The PDK used here is IHP SG13G2 with a modified .lib file: the timing, capacitance and power values were changed, while the .lef, .gds and wire RC files are unchanged. All results below are for the modified .lib, and differ from what the original PDK gives.

<file path="src/rtl/alu_issue_stage.sv">
// ID/EX issue stage: decodes a subset of RV32I into ALU control and operands,
// then queues the issued ops in a two-entry skid buffer toward EX.
module alu_issue_stage #(
  parameter int XLEN = 32
) (
  input  logic            clk,
  input  logic            rst,
  input  logic            flush,
  input  logic            in_valid,
  output logic            in_ready,
  input  logic [31:0]     instr,
  input  logic [XLEN-1:0] rs1_data,
  input  logic [XLEN-1:0] rs2_data,
  output logic            out_valid,
  input  logic            out_ready,
  output logic [XLEN-1:0] alu_inp1,
  output logic [XLEN-1:0] alu_inp2,
  output logic [3:0]      alu_control,
  output logic [4:0]      rd_addr,
  output logic            reg_write,
  output logic [1:0]      mem_op,
  output logic            illegal
);

  localparam logic [6:0] OPC_R     = 7'b0110011;
  localparam logic [6:0] OPC_I     = 7'b0010011;
  localparam logic [6:0] OPC_LOAD  = 7'b0000011;
  localparam logic [6:0] OPC_STORE = 7'b0100011;

  localparam logic [3:0] ALU_PASS = 4'b0000;
  localparam logic [3:0] ALU_SLL  = 4'b0001;
  localparam logic [3:0] ALU_ADD  = 4'b0010;
  localparam logic [3:0] ALU_SUB  = 4'b0100;
  localparam logic [3:0] ALU_SLTU = 4'b0101;
  localparam logic [3:0] ALU_XOR  = 4'b0110;

  localparam logic [1:0] MEM_NONE  = 2'b00;
  localparam logic [1:0] MEM_LOAD  = 2'b01;
  localparam logic [1:0] MEM_STORE = 2'b10;

  typedef struct packed {
    logic [XLEN-1:0] inp1;
    logic [XLEN-1:0] inp2;
    logic [3:0]      ctrl;
    logic [4:0]      rd;
    logic            rw;
    logic [1:0]      mem;
    logic            ill;
  } entry_t;

  typedef enum logic [1:0] {
    EMPTY = 2'd0,
    ONE   = 2'd1,
    TWO   = 2'd2
  } state_t;

  // Flipping the MSB maps signed order onto unsigned order for the ALU compare.
  function automatic logic [XLEN-1:0] sign_bias(input logic [XLEN-1:0] v);
    return v ^ {1'b1, {(XLEN-1){1'b0}}};
  endfunction

  logic [6:0]      opcode;
  logic [2:0]      funct3;
  logic [6:0]      funct7;
  logic [XLEN-1:0] imm_i;
  logic [XLEN-1:0] imm_s;
  logic [XLEN-1:0] opnd_a;
  logic [XLEN-1:0] opnd_b;
  logic [3:0]      dec_ctrl;
  logic [1:0]      dec_mem;
  logic            dec_legal;
  logic            dec_writes;
  logic            dec_store;
  logic            dec_shift;
  logic            dec_signed;
  entry_t          dec;

  // rs1 index is resolved by the register file before this stage.
  logic unused_rs1_field;
  assign unused_rs1_field = ^instr[19:15];

  always_comb begin
    opcode     = instr[6:0];
    funct3     = instr[14:12];
    funct7     = instr[31:25];
    imm_i      = {{(XLEN-12){instr[31]}}, instr[31:20]};
    imm_s      = {{(XLEN-12){instr[31]}}, instr[31:25], instr[11:7]};
    opnd_b     = rs2_data;
    dec_ctrl   = ALU_PASS;
    dec_mem    = MEM_NONE;
    dec_legal  = 1'b0;
    dec_writes = 1'b0;
    dec_store  = 1'b0;
    dec_shift  = 1'b0;
    dec_signed = 1'b0;
    unique case (opcode)
      OPC_R: begin
        opnd_b = rs2_data;
        if (funct7 == 7'b0000000) begin
          dec_legal = 1'b1;
          unique case (funct3)
            3'b000:  dec_ctrl = ALU_ADD;
            3'b001:  begin dec_ctrl = ALU_SLL;  dec_shift  = 1'b1; end
            3'b010:  begin dec_ctrl = ALU_SLTU; dec_signed = 1'b1; end
            3'b011:  dec_ctrl = ALU_SLTU;
            3'b100:  dec_ctrl = ALU_XOR;
            default: dec_legal = 1'b0;
          endcase
        end else if (funct7 == 7'b0100000 && funct3 == 3'b000) begin
          dec_legal = 1'b1;
          dec_ctrl  = ALU_SUB;
        end
        dec_writes = 1'b1;
      end
      OPC_I: begin
        opnd_b    = imm_i;
        dec_legal = 1'b1;
        unique case (funct3)
          3'b000:  dec_ctrl = ALU_ADD;
          3'b001:  begin
            dec_ctrl  = ALU_SLL;
            dec_shift = 1'b1;
            dec_legal = (funct7 == 7'b0000000);
          end
          3'b010:  begin dec_ctrl = ALU_SLTU; dec_signed = 1'b1; end
          3'b011:  dec_ctrl = ALU_SLTU;
          3'b100:  dec_ctrl = ALU_XOR;
          default: dec_legal = 1'b0;
        endcase
        dec_writes = 1'b1;
      end
      OPC_LOAD: begin
        opnd_b     = imm_i;
        dec_ctrl   = ALU_ADD;
        dec_mem    = MEM_LOAD;
        dec_legal  = (funct3 == 3'b010);
        dec_writes = 1'b1;
      end
      OPC_STORE: begin
        opnd_b    = imm_s;
        dec_ctrl  = ALU_ADD;
        dec_mem   = MEM_STORE;
        dec_store = 1'b1;
        dec_legal = (funct3 == 3'b010);
      end
      default: dec_legal = 1'b0;
    endcase

    opnd_a = rs1_data;
    if (dec_shift) opnd_b = {{(XLEN-5){1'b0}}, opnd_b[4:0]};
    if (dec_signed) begin
      opnd_a = sign_bias(opnd_a);
      opnd_b = sign_bias(opnd_b);
    end

    dec.inp1 = opnd_a;
    dec.inp2 = opnd_b;
    dec.ctrl = dec_legal ? dec_ctrl : ALU_PASS;
    dec.rd   = dec_store ? 5'd0 : instr[11:7];
    dec.rw   = dec_legal & dec_writes & (instr[11:7] != 5'd0);
    dec.mem  = dec_legal ? dec_mem : MEM_NONE;
    dec.ill  = ~dec_legal;
  end

  state_t state_q, state_d;
  entry_t head_q, head_d;
  entry_t tail_q, tail_d;
  logic   accept;
  logic   consume;

  assign in_ready  = (state_q != TWO);
  assign out_valid = (state_q != EMPTY);
  assign accept    = in_valid & in_ready;
  assign consume   = out_valid & out_ready;

  // Buffer control; flush overrides both accept and consume.
  always_comb begin
    state_d = state_q;
    head_d  = head_q;
    tail_d  = tail_q;
    if (flush) begin
      state_d = EMPTY;
    end else begin
      unique case (state_q)
        EMPTY: begin
          if (accept) begin
            head_d  = dec;
            state_d = ONE;
          end
        end
        ONE: begin
          if (accept && consume) begin
            head_d = dec;
          end else if (accept) begin
            tail_d  = dec;
            state_d = TWO;
          end else if (consume) begin
            state_d = EMPTY;
          end
        end
        TWO: begin
          if (consume) begin
            head_d  = tail_q;
            state_d = ONE;
          end
        end
        default: state_d = EMPTY;
      endcase
    end
  end

  always_ff @(posedge clk or posedge rst) begin
    if (rst) begin
      state_q <= EMPTY;
      head_q  <= '0;
      tail_q  <= '0;
    end else begin
      state_q <= state_d;
      head_q  <= head_d;
      tail_q  <= tail_d;
    end
  end

  assign alu_inp1    = head_q.inp1;
  assign alu_inp2    = head_q.inp2;
  assign alu_control = head_q.ctrl;
  assign rd_addr     = head_q.rd;
  assign reg_write   = head_q.rw;
  assign mem_op      = head_q.mem;
  assign illegal     = head_q.ill;

endmodule

</file>
<file path="config.mk">
export PLATFORM = ihp-sg13g2
export DESIGN_NAME = alu_issue_stage
export DESIGN_NICKNAME = d
export VERILOG_FILES = /design/src/rtl/alu_issue_stage.sv
export SDC_FILE = /design/constraint.sdc
export NUM_CORES = 1
export LEC_CHECK = 0
export BUFFER_PORTS_ARGS = -buffer_cell sg13g2_buf_2
export CORE_MARGIN = 30
export CORE_UTILIZATION = 40
export DETAILED_ROUTE_END_ITERATION = 10
export LIB_FILES = /design/modified/sg13g2_stdcell_typ_1p20V_25C.lib
export MAX_ROUTING_LAYER = Metal4
export PLACE_DENSITY = 0.61
export SLEW_MARGIN = 20
export SYNTH_ARGS = -nofsm -noshare
export SYNTH_HDL_FRONTEND = slang
export SYNTH_SLANG_ARGS = --single-unit
</file>
<file path="constraint.sdc">
create_clock -name clk -period 9.5 [get_ports clk]
set_clock_uncertainty 0.2 [all_clocks]
set_input_delay 0.95 -clock clk [delete_from_list [all_inputs] [get_ports clk]]
set_output_delay 0.95 -clock clk [all_outputs]
set_load 0.01 [all_outputs]
</file>
<file path="ihp-sg13g2_excerpts/config.mk">
# Some lines of ihp-sg13g2/config.mk
# The design's config.mk overrides what is set with ?=.
export DONT_USE_CELLS += \
sg13g2_lgcp_1 \
sg13g2_sighold \
sg13g2_slgcp_1 \
sg13g2_dfrbp_2
export CORE_MARGIN ?= 17.5
export PLACE_DENSITY ?= 0.65
export MIN_ROUTING_LAYER    ?= Metal2
export MAX_ROUTING_LAYER    ?= Metal5
</file>
<file path="ihp-sg13g2_excerpts/tech.lef">
# Some lines of ihp-sg13g2/lef/sg13g2_tech.lef
LAYER Metal2
  TYPE ROUTING ;
  DIRECTION VERTICAL ;
  PITCH 0.48 ;
  WIDTH 0.20 ;
END Metal2
LAYER Metal3
  TYPE ROUTING ;
  DIRECTION HORIZONTAL ;
  PITCH 0.42 ;
  WIDTH 0.20 ;
END Metal3
LAYER Metal4
  TYPE ROUTING ;
  DIRECTION VERTICAL ;
  PITCH 0.48 ;
  WIDTH 0.20 ;
END Metal4
LAYER Metal5
  TYPE ROUTING ;
  DIRECTION HORIZONTAL ;
  PITCH 0.42 ;
  WIDTH 0.20 ;
END Metal5
# Some lines of ihp-sg13g2/lef/sg13g2_stdcell.lef
SITE CoreSite
  CLASS CORE ;
  SIZE 0.48 BY 3.78 ;
END CoreSite
</file>
<file path="ihp-sg13g2_excerpts/setRC.tcl">
# Some lines of ihp-sg13g2/setRC.tcl
# kohm/um and pF/um, for estimates until the routed wires are extracted.
set_layer_rc -layer Metal2 -resistance 2.53519E-03 -capacitance 1.69121E-04
set_layer_rc -layer Metal3 -resistance 1.54329E-03 -capacitance 1.82832E-04
set_layer_rc -layer Metal4 -resistance 6.31424E-04 -capacitance 1.66454E-04
set_layer_rc -layer Metal5 -resistance 6.84051E-04 -capacitance 8.57431E-05
set_wire_rc -signal -resistance 2.07259E-03 -capacitance 1.73072E-04
set_wire_rc -clock -resistance 2.48603E-03 -capacitance 1.44812E-04
</file>
<file path="ihp-sg13g2_excerpts/modified/cells.lib">
/* modified .lib: these are not the original PDK's values */
/* An excerpt, not the whole library; the values are the modified ones that the flow read. It holds,
   for a selection of cell families, the type with the most instances after synthesis (run 1). Some
   cells of the worst setup path after layout (run 1) are included. Some of that path's arcs have
   their delay table, with only the index points near the path's slews and loads. The other tables
   are samples, cut to their first index points. Other cells, attributes and tables are omitted. */
/* /design/modified/sg13g2_stdcell_typ_1p20V_25C.lib (modified) */
library (sg13g2_stdcell_typ_1p20V_25C) {
  delay_model : table_lookup;
  capacitive_load_unit (1,pf);
  leakage_power_unit : "1pW";
  time_unit : "1ns";
  voltage_unit : "1V";
  nom_voltage : 1.2;
  power_lut_template (POWER_7x7ds1) {
    variable_1 : input_transition_time;
    variable_2 : total_output_net_capacitance;
  }
  lu_table_template (TIMING_DELAY_7x7ds1) {
    variable_1 : input_net_transition;
    variable_2 : total_output_net_capacitance;
  }
  power_lut_template (passive_POWER_7x1ds1) {
    variable_1 : input_transition_time;
  }
  cell (sg13g2_a21oi_1) {
    area : 9.072;
    cell_leakage_power : 227.809;
    pin (Y) {
      direction : "output";
      function : "!((A1*A2)+B1)";
    }
    pin (A1) {
      direction : "input";
      capacitance : 0.00253169;
    }
    pin (A2) {
      direction : "input";
      capacitance : 0.00256157;
    }
    pin (B1) {
      direction : "input";
      capacitance : 0.00241776;
    }
  }
  cell (sg13g2_a21oi_2) {
    area : 14.5152;
    pin (Y) {
      direction : "output";
      function : "!((A1*A2)+B1)";
      timing () {
        related_pin : "A2";
        timing_sense : negative_unate;
        timing_type : combinational;
        cell_rise (TIMING_DELAY_7x7ds1) {
          index_1 ("0.0966, 0.174");
          index_2 ("0.001, 0.0468, 0.078");
          values ( \
            "0.133533, 0.372055, 0.525832", \
            "0.16071, 0.419375, 0.574724" \
          );
        }
      }
    }
    pin (A1) {
      direction : "input";
      capacitance : 0.00488295;
    }
    pin (A2) {
      direction : "input";
      capacitance : 0.00510744;
    }
    pin (B1) {
      direction : "input";
      capacitance : 0.00473769;
    }
  }
  cell (sg13g2_and2_1) {
    area : 9.072;
    cell_leakage_power : 228.433;
    pin (X) {
      direction : "output";
      function : "(A*B)";
      timing () {
        related_pin : "A";
        timing_sense : positive_unate;
        timing_type : combinational;
        cell_rise (TIMING_DELAY_7x7ds1) {
          index_1 ("0.0186, 0.0966, 0.174");
          index_2 ("0.001, 0.0234");
          values ( \
            "0.100772, 0.205325", \
            "0.149701, 0.255732", \
            "0.181809, 0.289096" \
          );
        }
      }
    }
    pin (A) {
      direction : "input";
      capacitance : 0.00259341;
    }
    pin (B) {
      direction : "input";
      capacitance : 0.00258684;
    }
  }
  cell (sg13g2_buf_1) {
    area : 7.2576;
    cell_leakage_power : 113.627;
    pin (X) {
      direction : "output";
      function : "A";
      timing () {
        related_pin : "A";
        timing_sense : positive_unate;
        timing_type : combinational;
        cell_rise (TIMING_DELAY_7x7ds1) {
          index_1 ("0.0966, 0.174, 0.3294, 0.6408, 1.263");
          index_2 ("0.001, 0.0234, 0.039, 0.0648, 0.108");
          values ( \
            "0.137737, 0.247718, 0.320172, 0.439385, 0.63914", \
            "0.172288, 0.283493, 0.355809, 0.475223, 0.67471", \
            "0.220627, 0.336489, 0.408669, 0.527543, 0.726796", \
            "0.285613, 0.413353, 0.484914, 0.603637, 0.80215", \
            "0.373103, 0.523186, 0.594617, 0.712392, 0.911174" \
          );
        }
      }
    }
    pin (A) {
      direction : "input";
      capacitance : 0.00255763;
    }
  }
  cell (sg13g2_buf_2) {
    area : 9.072;
    pin (X) {
      direction : "output";
      function : "A";
      timing () {
        related_pin : "A";
        timing_sense : positive_unate;
        timing_type : combinational;
        cell_rise (TIMING_DELAY_7x7ds1) {
          index_1 ("0.0186, 0.0966");
          index_2 ("0.001, 0.0468, 0.078");
          values ( \
            "0.0930734, 0.209495, 0.282145", \
            "0.155224, 0.27344, 0.34601" \
          );
        }
      }
    }
    pin (A) {
      direction : "input";
      capacitance : 0.00295976;
    }
  }
  cell (sg13g2_dfrbpq_1) {
    area : 48.9888;
    cell_leakage_power : 714.722;
    pin (Q) {
      direction : "output";
      function : "IQ";
      timing () {
        related_pin : "CLK";
        timing_sense : non_unate;
        timing_type : rising_edge;
        cell_rise (TIMING_DELAY_7x7ds1) {
          index_1 ("0.0186, 0.0966");
          index_2 ("0.001, 0.0234");
          values ( \
            "0.157875, 0.223772", \
            "0.195822, 0.262299" \
          );
        }
      }
    }
    pin (CLK) {
      direction : "input";
      capacitance : 0.00299125;
      internal_power () {
        rise_power (passive_POWER_7x1ds1) {
          index_1 ("0.0186, 0.0966, 0.174");
          values ( \
            "0.0148027, 0.0142851, 0.0143204" \
          );
        }
      }
    }
    pin (D) {
      direction : "input";
      capacitance : 0.00153319;
    }
    pin (RESET_B) {
      direction : "input";
      capacitance : 0.00549359;
    }
    ff (IQ,IQN) {
      clear : "RESET_B'";
      clocked_on : "CLK";
      next_state : "D";
    }
  }
  cell (sg13g2_inv_1) {
    area : 5.4432;
    cell_leakage_power : 98.285;
    pin (Y) {
      direction : "output";
      function : "!(A)";
      timing () {
        related_pin : "A";
        timing_sense : negative_unate;
        timing_type : combinational;
        cell_rise (TIMING_DELAY_7x7ds1) {
          index_1 ("0.0186, 0.0966");
          index_2 ("0.001, 0.0234, 0.039");
          values ( \
            "0.0271454, 0.112064, 0.169141", \
            "0.0525801, 0.16814, 0.227491" \
          );
        }
      }
    }
    pin (A) {
      direction : "input";
      capacitance : 0.00266673;
    }
  }
  cell (sg13g2_mux2_1) {
    area : 18.144;
    cell_leakage_power : 379.362;
    pin (X) {
      direction : "output";
      function : "(!S*A0)+(S*A1)";
      timing () {
        related_pin : "A0";
        timing_sense : positive_unate;
        timing_type : combinational;
        cell_rise (TIMING_DELAY_7x7ds1) {
          index_1 ("0.0186, 0.0966, 0.174");
          index_2 ("0.001, 0.0234, 0.039");
          values ( \
            "0.0847611, 0.160528, 0.208152", \
            "0.122863, 0.198986, 0.246714", \
            "0.14879, 0.225872, 0.273753" \
          );
        }
      }
      internal_power () {
        related_pin : "S";
        rise_power (POWER_7x7ds1) {
          index_1 ("0.0186, 0.0966");
          index_2 ("0.001, 0.0234, 0.039");
          values ( \
            "0.0108921, 0.0113488, 0.0113818", \
            "0.0107825, 0.0112161, 0.0112862" \
          );
        }
      }
    }
    pin (A0) {
      direction : "input";
      capacitance : 0.00272494;
    }
    pin (A1) {
      direction : "input";
      capacitance : 0.00282692;
    }
    pin (S) {
      direction : "input";
      capacitance : 0.0049493;
    }
  }
  cell (sg13g2_nand2_1) {
    area : 7.2576;
    pin (Y) {
      direction : "output";
      function : "!(A*B)";
      timing () {
        related_pin : "B";
        timing_sense : negative_unate;
        timing_type : combinational;
        cell_fall (TIMING_DELAY_7x7ds1) {
          index_1 ("0.0966, 0.174, 0.3294, 0.6408");
          index_2 ("0.001, 0.0234");
          values ( \
            "0.0937202, 0.259144", \
            "0.116135, 0.308284", \
            "0.144963, 0.38871", \
            "0.183258, 0.513853" \
          );
        }
      }
    }
    pin (A) {
      direction : "input";
      capacitance : 0.00253962;
    }
    pin (B) {
      direction : "input";
      capacitance : 0.00262075;
    }
  }
  cell (sg13g2_nand3_1) {
    area : 9.072;
    cell_leakage_power : 116.828;
    pin (Y) {
      direction : "output";
      function : "!(A*B*C)";
    }
    pin (A) {
      direction : "input";
      capacitance : 0.0025342;
    }
    pin (B) {
      direction : "input";
      capacitance : 0.00264835;
    }
    pin (C) {
      direction : "input";
      capacitance : 0.00262167;
    }
  }
  cell (sg13g2_nor2_1) {
    area : 7.2576;
    cell_leakage_power : 103.654;
    pin (Y) {
      direction : "output";
      function : "!(A+B)";
    }
    pin (A) {
      direction : "input";
      capacitance : 0.00255417;
    }
    pin (B) {
      direction : "input";
      capacitance : 0.00245201;
    }
  }
  cell (sg13g2_nor2b_1) {
    area : 9.072;
    pin (Y) {
      direction : "output";
      function : "!(A+!B_N)";
      timing () {
        related_pin : "B_N";
        timing_sense : positive_unate;
        timing_type : combinational;
        cell_rise (TIMING_DELAY_7x7ds1) {
          index_1 ("0.0186, 0.0966");
          index_2 ("0.001, 0.0234, 0.039");
          values ( \
            "0.0790797, 0.223519, 0.322293", \
            "0.115972, 0.260684, 0.359762" \
          );
        }
      }
    }
    pin (A) {
      direction : "input";
      capacitance : 0.00245572;
    }
    pin (B_N) {
      direction : "input";
      capacitance : 0.00190338;
    }
  }
  cell (sg13g2_o21ai_1) {
    area : 9.072;
    cell_leakage_power : 153.234;
    pin (Y) {
      direction : "output";
      function : "!((A1+A2)*B1)";
      timing () {
        related_pin : "A1";
        timing_sense : negative_unate;
        timing_type : combinational;
        cell_rise (TIMING_DELAY_7x7ds1) {
          index_1 ("0.0186, 0.0966, 0.174");
          index_2 ("0.001, 0.0234, 0.039");
          values ( \
            "0.0675099, 0.225863, 0.334294", \
            "0.0963018, 0.258592, 0.367309", \
            "0.115023, 0.286603, 0.395717" \
          );
        }
      }
      internal_power () {
        related_pin : "B1";
        rise_power (POWER_7x7ds1) {
          index_1 ("0.0186, 0.0966");
          index_2 ("0.001, 0.0234, 0.039");
          values ( \
            "0.00181245, 0.00236207, 0.00235391", \
            "0.00164831, 0.00210947, 0.00215118" \
          );
        }
      }
    }
    pin (A1) {
      direction : "input";
      capacitance : 0.00256238;
    }
    pin (A2) {
      direction : "input";
      capacitance : 0.00253886;
    }
    pin (B1) {
      direction : "input";
      capacitance : 0.00243932;
    }
  }
  cell (sg13g2_or2_1) {
    area : 9.072;
    cell_leakage_power : 151.661;
    pin (X) {
      direction : "output";
      function : "(A+B)";
      timing () {
        related_pin : "A";
        timing_sense : positive_unate;
        timing_type : combinational;
        cell_rise (TIMING_DELAY_7x7ds1) {
          index_1 ("0.0186, 0.0966, 0.174");
          index_2 ("0.001, 0.0234, 0.039");
          values ( \
            "0.0879321, 0.190852, 0.258607", \
            "0.145907, 0.249644, 0.317482", \
            "0.183295, 0.288388, 0.356162" \
          );
        }
      }
    }
    pin (A) {
      direction : "input";
      capacitance : 0.00254281;
    }
    pin (B) {
      direction : "input";
      capacitance : 0.00236603;
    }
  }
  cell (sg13g2_tielo) {
    area : 7.2576;
    cell_leakage_power : 72.8885;
    pin (L_LO) {
      direction : "output";
      function : "0";
    }
  }
  cell (sg13g2_xor2_1) {
    area : 14.5152;
    cell_leakage_power : 391.812;
    pin (X) {
      direction : "output";
      function : "(A^B)";
      timing () {
        related_pin : "A";
        timing_sense : non_unate;
        timing_type : combinational;
        cell_rise (TIMING_DELAY_7x7ds1) {
          index_1 ("0.0186, 0.0966");
          index_2 ("0.001, 0.0234, 0.039");
          values ( \
            "0.10512, 0.341294, 0.503049", \
            "0.156338, 0.400543, 0.562824" \
          );
        }
      }
    }
    pin (A) {
      direction : "input";
      capacitance : 0.00568782;
    }
    pin (B) {
      direction : "input";
      capacitance : 0.00508425;
    }
  }
}
</file>
(results with the modified .lib)
Use of the excerpt's cells after synthesis (run 1)
{"cell": "dfrbpq_1", "count": 154, "area_um2": 7544.3}
{"cell": "o21ai_1", "count": 112, "area_um2": 1016.1}
{"cell": "mux2_1", "count": 77, "area_um2": 1397.1}
{"cell": "nand3_1", "count": 71, "area_um2": 644.1}
{"cell": "a21oi_1", "count": 66, "area_um2": 598.8}
{"cell": "nand2_1", "count": 60, "area_um2": 435.5}
{"cell": "inv_1", "count": 52, "area_um2": 283.0}
{"cell": "and2_1", "count": 37, "area_um2": 335.7}
{"cell": "nor2_1", "count": 36, "area_um2": 261.3}
{"cell": "buf_1", "count": 29, "area_um2": 210.5}
{"cell": "buf_2", "count": 21, "area_um2": 190.5}
{"cell": "or2_1", "count": 9, "area_um2": 81.6}
{"cell": "nor2b_1", "count": 8, "area_um2": 72.6}
{"cell": "a21oi_2", "count": 2, "area_um2": 29.0}
{"cell": "xor2_1", "count": 1, "area_um2": 14.5}
{"cell": "tielo", "count": 1, "area_um2": 7.3}
{"cell": "other types (14)", "count": 75, "area_um2": 921.6}
{"cell": "total", "count": 811, "area_um2": 14043.4}

Worst setup path after layout (run 1), arc by arc
Loads are pin plus wire capacitance. Wire resistance can move a delay away from a plain table lookup.
{"block": "layout_launch", "path_kind": "input port to flip-flop", "input_arrival_ns": 0.9500}
{"cell": "buf_2", "pins": "A -> X", "edges": "rise -> rise", "input_wire_delay_ns": 0.0002, "input_slew_ns": 0.0005, "fanout": 4, "load_cap_pF": 0.0149, "cell_delay_ns": 0.1138}
{"cell": "nor2b_1", "pins": "B_N -> Y", "edges": "rise -> rise", "input_wire_delay_ns": 0.0001, "input_slew_ns": 0.0663, "fanout": 5, "load_cap_pF": 0.0190, "cell_delay_ns": 0.2178}
{"cell": "nand2_1", "pins": "B -> Y", "edges": "rise -> fall", "input_wire_delay_ns": 0.0002, "input_slew_ns": 0.1916, "fanout": 2, "load_cap_pF": 0.0093, "cell_delay_ns": 0.1929}
{"cell": "a21oi_2", "pins": "A2 -> Y", "edges": "fall -> rise", "input_wire_delay_ns": 0.0001, "input_slew_ns": 0.1286, "fanout": 5, "load_cap_pF": 0.0287, "cell_delay_ns": 0.2939}
{"cell": "buf_1", "pins": "A -> X", "edges": "rise -> rise", "input_wire_delay_ns": 0.0004, "input_slew_ns": 0.2476, "fanout": 5, "load_cap_pF": 0.0306, "cell_delay_ns": 0.3419}
{"cell": "buf_1", "pins": "A -> X", "edges": "rise -> rise", "input_wire_delay_ns": 0.0003, "input_slew_ns": 0.2184, "fanout": 6, "load_cap_pF": 0.0407, "cell_delay_ns": 0.3781}
{"cell": "buf_1", "pins": "A -> X", "edges": "rise -> rise", "input_wire_delay_ns": 0.0007, "input_slew_ns": 0.2845, "fanout": 7, "load_cap_pF": 0.0527, "cell_delay_ns": 0.4563}
{"cell": "buf_1", "pins": "A -> X", "edges": "rise -> rise", "input_wire_delay_ns": 0.0008, "input_slew_ns": 0.3647, "fanout": 8, "load_cap_pF": 0.0336, "cell_delay_ns": 0.3920}
{"cell": "buf_1", "pins": "A -> X", "edges": "rise -> rise", "input_wire_delay_ns": 0.0008, "input_slew_ns": 0.2391, "fanout": 7, "load_cap_pF": 0.0348, "cell_delay_ns": 0.3579}
{"cell": "nor2_1", "pins": "B -> Y", "edges": "rise -> fall", "input_wire_delay_ns": 0.0008, "input_slew_ns": 0.2456, "fanout": 1, "load_cap_pF": 0.0031, "cell_delay_ns": 0.0795}
{"cell": "o21ai_1", "pins": "A1 -> Y", "edges": "fall -> rise", "input_wire_delay_ns": 0.0000, "input_slew_ns": 0.0591, "fanout": 1, "load_cap_pF": 0.0036, "cell_delay_ns": 0.1008}
{"block": "layout_path_end", "arrival_time_ns": 3.8793, "required_time_ns": 9.8724, "path_slack_ns": 5.9932}

(results with the modified .lib)
==> impl_metrics.toml, run 1 <==
[power_and_ir_drop]
leakage_uw = 1.50
ir_drop_mv = 2.40
power.total_uw = 2410
power_per_cell_area_nw_per_um2 = 139

[cells_and_area]
area_growth_syn_to_layout_pct = 23.3
insertedDiodeCount = 0
final_nets = 1175
drive_above_1_share_pct = 21.6
register_area_um2 = 7540
final_util_pct = 50.1
nFillCells = 2010
multi_input_area_um2 = 5600

[floorplanning]
fp.coreArea_um2 = 34600
start_util_pct = 40.6
dieArea_um2 = 61200
pin_count = 180
tapCellCount = 0
chipWidth_um = 247
die_y_um = 247
rows = 49

[cts]
cts_sinks = 154
cts_root_buf = "buf_8"
cts_setup_buffers = 0
cts_tree = "done"
cts_hold_buffers = 0
clk_pin_slew_worst_paths_ns = 0.04
cts-htree-levels = 5
clock_latency_ns = 0.71
cts_made_buffers = 49
cts_resized = 0
clock_path_buffers = 3

[detailed_routing]
drtPass1Iterations = 4
drc_errors = 0
ant_nets = 0
vias = 6373
wl_um = 31700
wire_per_inst_um = 29.4
drt-vias-per-instance = 5.91
drt_iter0_markers = 295

[global_routing]
grt_pass1_vias = 6959
track_usage_pct = 9.52
grt_max_degree = 17
antenna_found_initial = 0
overflow = 0
grt_pass1_wl_um = 48400

[critical_path]
cp.required_ns = 9.87
critPathMaxFanout = 8
critPathArrivalTime_ns = 3.88
end_kind = "flop"
path_class = "in -> reg"
crit_path_start_kind = "primary input"

[synthesis]
synthTopCellsByArea = "dfrbpq_1 (54%), mux2_1 (9.9%), o21ai_1 (7.2%)"
synth_top_cell_by_area = "dfrbpq_1"
syn_area_um2 = 14000
synth_seq_cells = 154
synthCells = 811
syn_nets = 912
synth_warnings = 1
synth.top_cell.area_share_pct = 53.7
yosysSeqAreaShare_pct = 53.7
yosysUniqueCellTypes = 30
postSynthAreaPerCell_um2 = 17.3

[timing]
layout_min_cycle_time_ns = 3.51
final-setup-viol-count = 0
max_freq_ghz = 0.285
finalMaxSlewViolations = 0
finalSetupTns_ns = 0
fin_crit_sh_pct = 36.9
drv_fanout = 1
rsz0062_at_grt = "false"
slew_headroom_pct = 59.5
finalHoldViolCount = 0
tightest_slew_ns = 1.02

[placed_design]
portBuffers = 173
hpwlAfterDp_um = 25200
gp_congestion = 0.694

[min_path]
hold_path_class = "reg -> reg"

[run]
cap_viol_max_count = 0

[outcome]
status = "finished with violations"
violations = "fanout limit"
[sequential cells by signal (all words and copies together), names as in the netlist]
| signal | flops |
|---|---|
| tail_q | 76 |
| reg_write | 1 |
| rd_addr | 5 |
| alu_inp1 | 32 |
| state_q | 2 |
| alu_control | 3 |
| mem_op | 2 |
| alu_inp2 | 32 |
| illegal | 1 |
[synth_stat cells (all sizes together)]
| library cell | instances |
|---|---|
| a21o | 14 |
| a21oi | 68 |
| a221oi | 5 |
| a22oi | 2 |
| and2 | 37 |
| and3 | 2 |
| and4 | 3 |
| buf | 64 |
| dfrbpq | 154 |
| inv | 52 |
| mux2 | 77 |
| nand2 | 60 |
| nand2b | 8 |
| nand3 | 71 |
| nand3b | 1 |
| nand4 | 8 |
| nor2 | 36 |
| nor2b | 9 |
| nor3 | 9 |
| nor4 | 7 |
| o21ai | 112 |
| or2 | 9 |
| or3 | 1 |
| tielo | 1 |
| xor2 | 1 |
[layout make-up]
class,count,share of cell area [%]
repair buffers,276,13.4
clock buffers,55,9.00
inverters,52,1.63
flip-flops and latches,154,43.6
multi-input cells,540,32.4
tie cells,1,0.0419
[report_power, final]
group	switching [uW]	internal [uW]
Combinational	102	109
Clock	239	513
Sequential	39.8	1400
Total	382	2020
[cell usage in the layout (no fill, tap or decap), types with 8 or more instances in the layout]
master	n
nor2b_1	8
buf_1	103
a21o_1	14
nand4_1	8
buf_8	33
or2_1	9
inv_1	52
nand3_1	71
dfrbpq_1	154
o21ai_1	112
nand2b_1	8
a21oi_1	66
nor2_1	36
nand2_1	60
buf_16	16
mux2_1	77
buf_2	179
and2_1	37
nor3_1	9
[worst max-delay path, stage by stage]
cell and delay [ns]:
buf_2 0.11, nor2b_1 0.22, nand2_1 0.19, a21oi_2 0.29, buf_1 0.34, buf_1 0.38, buf_1 0.46, buf_1 0.39
buf_1 0.36, nor2_1 0.08, o21ai_1 0.10
[per-layer routing]
metal,vias to the layer above,global-route usage (%),wire length [um]
Metal3,96,12.2,15500
Metal4,0,0.0352,609
Metal1,3440,-,-
Metal2,2837,15.6,15600
Metal5,-,-,0
[stage by stage]
step	instance area, um^2	setup slack, ns	hold slack, ns	instances
after floorplan	14000	4.41	0.0804	811
after global placement	15800	5.28	0.0918	1023
after detailed placement	15800	5.24	0.0984	1023
after CTS	17300	5.97	0.111	1078
after global routing	17300	5.65	0.125	1078
final	17300	5.99	0.105	1078
[kinds of logic (layout without fill, tap and decap cells)]
family / count (synthesis) / count (layout) / share of synthesized area, %
flip-flops: 154 / 154 / 53.7
AND/OR/NAND/NOR: 261 / 261 / 16.2
XOR/XNOR: 1 / 1 / 0.103
multiplexers: 77 / 77 / 9.95
AO/OA/AOI/OAI: 201 / 201 / 13.6
other: 1 / 1 / 0.0517
buffers and inverters: 116 / 383 / 6.32
[path summary, 6_finish.rpt]
path,startpoint,endpoint,slack (ns),cells after the start
max,in_valid,alu_inp2[21]$_DFFE_PP0P_,5.99,11
min,alu_inp1[8]$_DFFE_PP0P_,alu_inp1[8]$_DFFE_PP0P_,0.10,2
max reg2reg,state_q[1]$_DFFE_PP0P_,alu_inp2[21]$_DFFE_PP0P_,6.16,10
min reg2reg,alu_inp1[8]$_DFFE_PP0P_,alu_inp1[8]$_DFFE_PP0P_,0.10,2
max in group asynchronous,rst,alu_inp1[26]$_DFFE_PP0P_,6.32,7
min in group asynchronous,rst,alu_inp2[14]$_DFFE_PP0P_,0.57,2
Power figures use the tool's default switching activity.
==> run 2: changes to the inputs <==
ABC_AREA = 1   (was default)
PLACE_DENSITY = 0.64   (was 0.61)
clock period = 2.9 ns   (was 9.5 ns; I/O delays follow)
(results with the modified .lib)
==> run 2 against run 1 <==
Effect of this change:
- the flow still finishes with violations (fanout limit)
- critical path depth stayed put
- synthesized cell count increased by 14%
- via count grew 15%
- combinational power increased to 8.2 times the previous value
- clock power rose to 3.3 times the previous value
- synthesized area rose by 1.8%
- power grew to 4.2 times the previous value
- critical path type unchanged
- largest cell class unchanged
- highest routed layer unchanged
==> impl_metrics.toml, run 2 <==
[outcome]
status = "finished with violations"
violations = "fanout limit"

[cells_and_area]
largest_register_ffs = 76
fin_area_um2 = 19200
final_common_cell = "buf_2"
area_growth_syn_to_layout_pct = 34.6
final_nets = 1425
insertedDiodeCount = 0
drive_above_1_share_pct = 20.4
regMostFlops = "tail_q"
fin_cells = 1328
nFillCells = 1930
final_cell_mix = "buf_2 (183), o21ai_1 (172), nand2_1 (170)"

[critical_path]
crit_path_start_kind = "primary input"
critPathMaxFanout = 6
end_kind = "flop"
path_class = "in -> reg"
path_common_cell = "dlygate4sd3_1"
cp.required_ns = 3.28
crit-reg2reg-launch = "state_q[1]$_DFFE_PP0P_"
crit_chain = "buf_2, dlygate4sd3_1, nor2_2, inv_1, nor2_2, dlygate4sd3_1, inv_8, o21ai_1, dlygate4sd3_1, nand2_1, o21ai_1"
cp_slowest_stage_delay_ns = 0.78
cpMaxStageDelayCell = "dlygate4sd3_1"
critPathLaunch = "instr[4]"
critPathArrivalTime_ns = 3.16

[synthesis]
synth_flop_cell = "dfrbpq_1"
synthTopCellsByArea = "dfrbpq_1 (53%), o21ai_1 (11%), nand2_1 (8.6%)"
synth.most_common_cell = "o21ai_1"
synth_top_cell_by_area = "dfrbpq_1"
yosysUniqueCellTypes = 28
synth_seq_cells = 154
synth_warnings = 1
synthTopCellsByCount = "o21ai_1 (172), nand2_1 (170), dfrbpq_1 (154)"
syn_nets = 1025
synthCells = 924
yosysSeqAreaShare_pct = 52.8
syn_area_um2 = 14300
postSynthAreaPerCell_um2 = 15.5
synth.top_cell.area_share_pct = 52.8

[timing]
final-setup-viol-count = 0
fin_crit_sh_pct = 96.0
rsz0062_at_grt = "false"
tightest_slew_ns = 0.467
finalHoldViolCount = 0
finalSetupTns_ns = 0
finalMaxSlewViolations = 0
max_freq_ghz = 0.359
drv_fanout = 1
slew_headroom_pct = 81.4
layout_min_cycle_time_ns = 2.78

[min_path]
hold_path_class = "in -> reg"
holdCritStartpoint = "instr[4]"

[detailed_routing]
drt-vias-per-instance = 5.50
vias = 7304
ant_nets = 0
wire_per_inst_um = 25.0
drt_iter0_markers = 298
drtPass1Iterations = 4
drc_errors = 0
wl_um = 33200

[global_routing]
grt_max_degree = 17
antenna_found_initial = 0
overflow = 0
grtUsagemetal4_pct = 0.300
use_metal3_pct = 11.3
track_usage_pct = 9.83
grt_pass1_vias = 7647
grt_pass1_wl_um = 51000
grtUsagemetal2_pct = 17.4
busiest_layer = "Metal2"

[floorplanning]
fp.coreArea_um2 = 34900
dieArea_um2 = 62000
tapCellCount = 0
pin_count = 180
start_util_pct = 40.9
die_y_um = 249
chipWidth_um = 249
rows = 49

[power_and_ir_drop]
power.total_uw = 10000
power_per_cell_area_nw_per_um2 = 521
p_seq_share_pct = 58.2
p_sw_share_pct = 19.7
clkPwrFrac_pct = 24.6
p_int_uw = 8050
power.net_switching_uw = 1970
ir_drop_mv = 7.80
leakage_uw = 1.41
pwr-share-comb_pct = 17.3

[cts]
clock_path_buffers = 3
cts_sinks = 154
cts_root_buf = "buf_8"
cts-htree-levels = 5
cts_made_buffers = 49
clk_pin_slew_worst_paths_ns = 0.05
clock_latency_ns = 0.71
cts_tree = "done"

[placed_design]
hpwlAfterDp_um = 25100
placed_cell_area_um2 = 15900
gp_congestion = 0.659
placed_cells = 1164
portBuffers = 173

[run]
cap_viol_max_count = 0
run 2: cell types whose count changed in the layout (fill, tap and decap cells not counted), sizes merged, moves of 27 or more:
cell         delta
nor2           +59
o21ai          +60
nand2         +115
dlygate4sd3   +107
inv            +40
buf            +27
nand3          -70
nor2b          +48
mux2           -72
and2           -37
run 2: through the flow:
stage               hold WS, ns  setup WS (ns)  util [%]
finish                   0.0253          0.117      55.1
global route             0.0378         0.0231      55.1
CTS                     0.00418         0.0322      55.1
detailed placement        0.105          0.421      45.6
global placement         0.0995          0.485      45.6
floorplan                0.0865          0.309         -
run 2: final timing paths:
check / to / slack, ns / cells past startpoint
setup / recovery: tail_q[14]$_DFFE_PP0P_ / 0.12 / 11
hold / removal: alu_control[1]$_DFFE_PP0P_ / 0.03 / 8
hold reg to reg: tail_q[39]$_DFFE_PP0P_ / 0.11 / 2
setup reg to reg: state_q[0]$_DFFE_PP0P_ / 0.31 / 8
min in group asynchronous: alu_inp2[25]$_DFFE_PP0P_ / 0.65 / 4
max in group asynchronous: mem_op[1]$_DFFE_PP0P_ / 1.07 / 5
run 2: cells by family after synthesis:
family,synth area share [%]
AO/OA/AOI/OAI,16.5
buffers and inverters,10.3
flip-flops,52.8
multiplexers,0.635
other,0.0508
AND/OR/NAND/NOR,19.8
run 2: critical path, delay by kind of cell:
kind | cells | cell delay, ns
and+or+nand+nor | 3 | 0.34
buffers and inverters | 6 | 2.38
AOI/OAI and AO/OA | 2 | 0.14
run 2: what timing repair did:
action,in CTS,in global routing
endpoints found under the setup margin,0,3
resized for setup,0,1
hold endpoints to repair,159,0
hold buffers,108,0
setup buffers,0,2
run 2: layer usage:
metal	part of all wire [%]	wire (um)	vias up
Metal2	53	17700	3312
Metal5	0	0	-
Metal4	2.9	963	0
Metal1	-	-	3898
Metal3	44	14500	94
run 2: cell type report:
| class | count | area (um^2) | area share, % |
|---|---|---|---|
| Inverter | 92 | 552 | 2.87 |
| Tie cell | 1 | 7.26 | 0.0377 |
| Clock buffer | 55 | 1560 | 8.10 |
| Multi-Input combinational cell | 616 | 5280 | 27.4 |
| Sequential cell | 154 | 7540 | 39.2 |
| Timing Repair Buffer | 410 | 4310 | 22.4 |
run 2: power by group through the flow:
stage	sequential, uW	combinational [uW]	clock [uW]
floorplan	5950	879	0
global placement	5870	1630	0
detailed placement	5890	1650	0
CTS	5840	1760	2490
global route	5900	1970	2600
finish	5830	1730	2460
==> run 3: changes to the inputs <==
PLACE_DENSITY = 0.61   (was 0.64)
clock period = 3.5 ns   (was 2.9 ns; I/O delays follow)
(results with the modified .lib)
==> run 3 against run 2 <==
Effect of this change:
- the run still ends with fanout limit unresolved
- via count is 3.0% lower
- sequential cell count stayed put
- sequential power is 17% lower
- register-to-register slack better by 0.48 ns
- clock-buffer cell count stayed put
- power is 17% lower
- cell area is 0.53% lower
- combinational power is 17% lower
- clock power is 17% lower
- largest cell class unchanged
- highest routed layer unchanged
==> impl_metrics.toml, run 3 (synthesized netlist as in run 2, its figures left out) <==
[critical_path]
critPathMaxFanout = 2
crit-reg2reg-launch = "state_q[1]$_DFFE_PP0P_"
end_kind = "flop"
r2r_slack_ns = 0.79
critPathArrivalTime_ns = 3.45
crit_path_start_kind = "primary input"
ff2ff_path_depth = 8
critPathLaunch = "instr[24]"
cp.required_ns = 3.87
endpoint = "tail_q[17]$_DFFE_PP0P_"
r2r-end = "tail_q[76]$_DFFE_PP0P_"
path_class = "in -> reg"

[power_and_ir_drop]
ir_drop_mv = 6.04
power_per_cell_area_nw_per_um2 = 433
leakage_uw = 1.41
power.total_uw = 8290

[floorplanning]
chipWidth_um = 249
pin_count = 180
tapCellCount = 0
rows = 49
die_y_um = 249
dieArea_um2 = 62000
start_util_pct = 40.9
fp.coreArea_um2 = 34900

[cts]
cts-htree-levels = 5
clock_path_buffers = 3
cts_root_buf = "buf_8"
clk_pin_slew_worst_paths_ns = 0.05
cts_made_buffers = 49
cts_setup_buffers = 0
clock_latency_ns = 0.71
cts_sinks = 154
cts_tree = "done"

[detailed_routing]
drt-vias-per-instance = 5.40
drc_errors = 0
drt_iter0_markers = 329
drtPass1Iterations = 5
ant_nets = 0
wl_um = 32000
vias = 7084
wire_per_inst_um = 24.4

[timing]
finalHoldViolCount = 0
max_freq_ghz = 0.325
final-setup-viol-count = 0
rsz0062_at_grt = "false"
layout_min_cycle_time_ns = 3.07
finalSetupTns_ns = 0
slew_headroom_pct = 82.6
tightest_slew_ns = 0.437
fin_crit_sh_pct = 87.8
finalMaxSlewViolations = 0
fin_worst_hold_slack_ns = 0.0424
drv_fanout = 1

[placed_design]
gp_congestion = 0.671
hpwlAfterDp_um = 24800
placed_cell_area_um2 = 15900
portBuffers = 173

[cells_and_area]
final_cell_mix = "buf_2 (181), o21ai_1 (172), nand2_1 (170)"
nFillCells = 1978
final_nets = 1410
multi_input_area_um2 = 5280
regMostFlops = "tail_q"
fin_area_um2 = 19100
area_growth_syn_to_layout_pct = 33.9
final_common_cell = "buf_2"
insertedDiodeCount = 0
drive_above_1_share_pct = 20.6
final_util_pct = 54.8
largest_register_ffs = 76
register_area_um2 = 7540

[run]
cap_viol_max_count = 0

[global_routing]
track_usage_pct = 9.34
grt_pass1_wl_um = 48900
overflow = 0
grt_pass1_vias = 7339
antenna_found_initial = 0
grt_max_degree = 17

[min_path]
hold_path_class = "in -> reg"

[outcome]
violations = "fanout limit"
status = "finished with violations"
[run 3: timing repair]
item | in CTS | in global routing
gates resized for setup | 0 | 1
setup endpoints to repair | 0 | 2
hold endpoints to repair | 151 | 0
hold buffers | 106 | 0
[run 3: critical path, stage by stage]
cell and delay (ns):
dlygate4sd3_1 0.61, buf_2 0.15, nand2_1 0.07, o21ai_1 0.08
dlygate4sd3_1 0.73, o21ai_1 0.11, dlygate4sd3_1 0.64, o21ai_1 0.05
dlygate4sd3_1 0.67
[run 3: routing by layer]
layer | vias up | wire, um | global-route usage (%)
Metal5 | - | 0 | -
Metal4 | 0 | 360 | 0
Metal2 | 3143 | 17100 | 16.2
Metal3 | 77 | 14600 | 11.3
Metal1 | 3864 | - | -
[run 3: report_power, final]
| group | switching (uW) | internal (uW) | total (uW) |
|---|---|---|---|
| clock network | 633 | 1390 | 2030 |
| logic | 769 | 663 | 1430 |
| registers | 204 | 4630 | 4830 |
| total | 1610 | 6680 | 8290 |
[run 3: metrics by stage]
step,setup slack (ns),instances
finish,0.426,1313
global route,0.307,1313
CTS,0.197,1313
detailed placement,0.851,1152
global placement,0.926,1152
floorplan,0.849,924
[run 3: final cells by class]
| type | count | area share (%) |
|---|---|---|
| multi-input combinational | 616 | 27.6 |
| clock buffer | 55 | 8.14 |
| inverter | 92 | 2.88 |
| timing repair buffer | 395 | 21.9 |
| sequential | 154 | 39.4 |
| tie | 1 | 0.0379 |
[run 3: worst min-delay path by stage]
stage / startpoint / endpoint / slack, ns / cells past startpoint
CTS: instr[4] / reg_write$_DFFE_PP0P_ / 0.01 / 6
global placement: tail_q[16]$_DFFE_PP0P_ / tail_q[16]$_DFFE_PP0P_ / 0.1 / 2
floorplan: tail_q[16]$_DFFE_PP0P_ / tail_q[16]$_DFFE_PP0P_ / 0.09 / 2
detailed placement: tail_q[17]$_DFFE_PP0P_ / tail_q[17]$_DFFE_PP0P_ / 0.10 / 2
global route: instr[4] / tail_q[3]$_DFFE_PP0P_ / 0.06 / 5
finish: instr[4] / reg_write$_DFFE_PP0P_ / 0.04 / 6
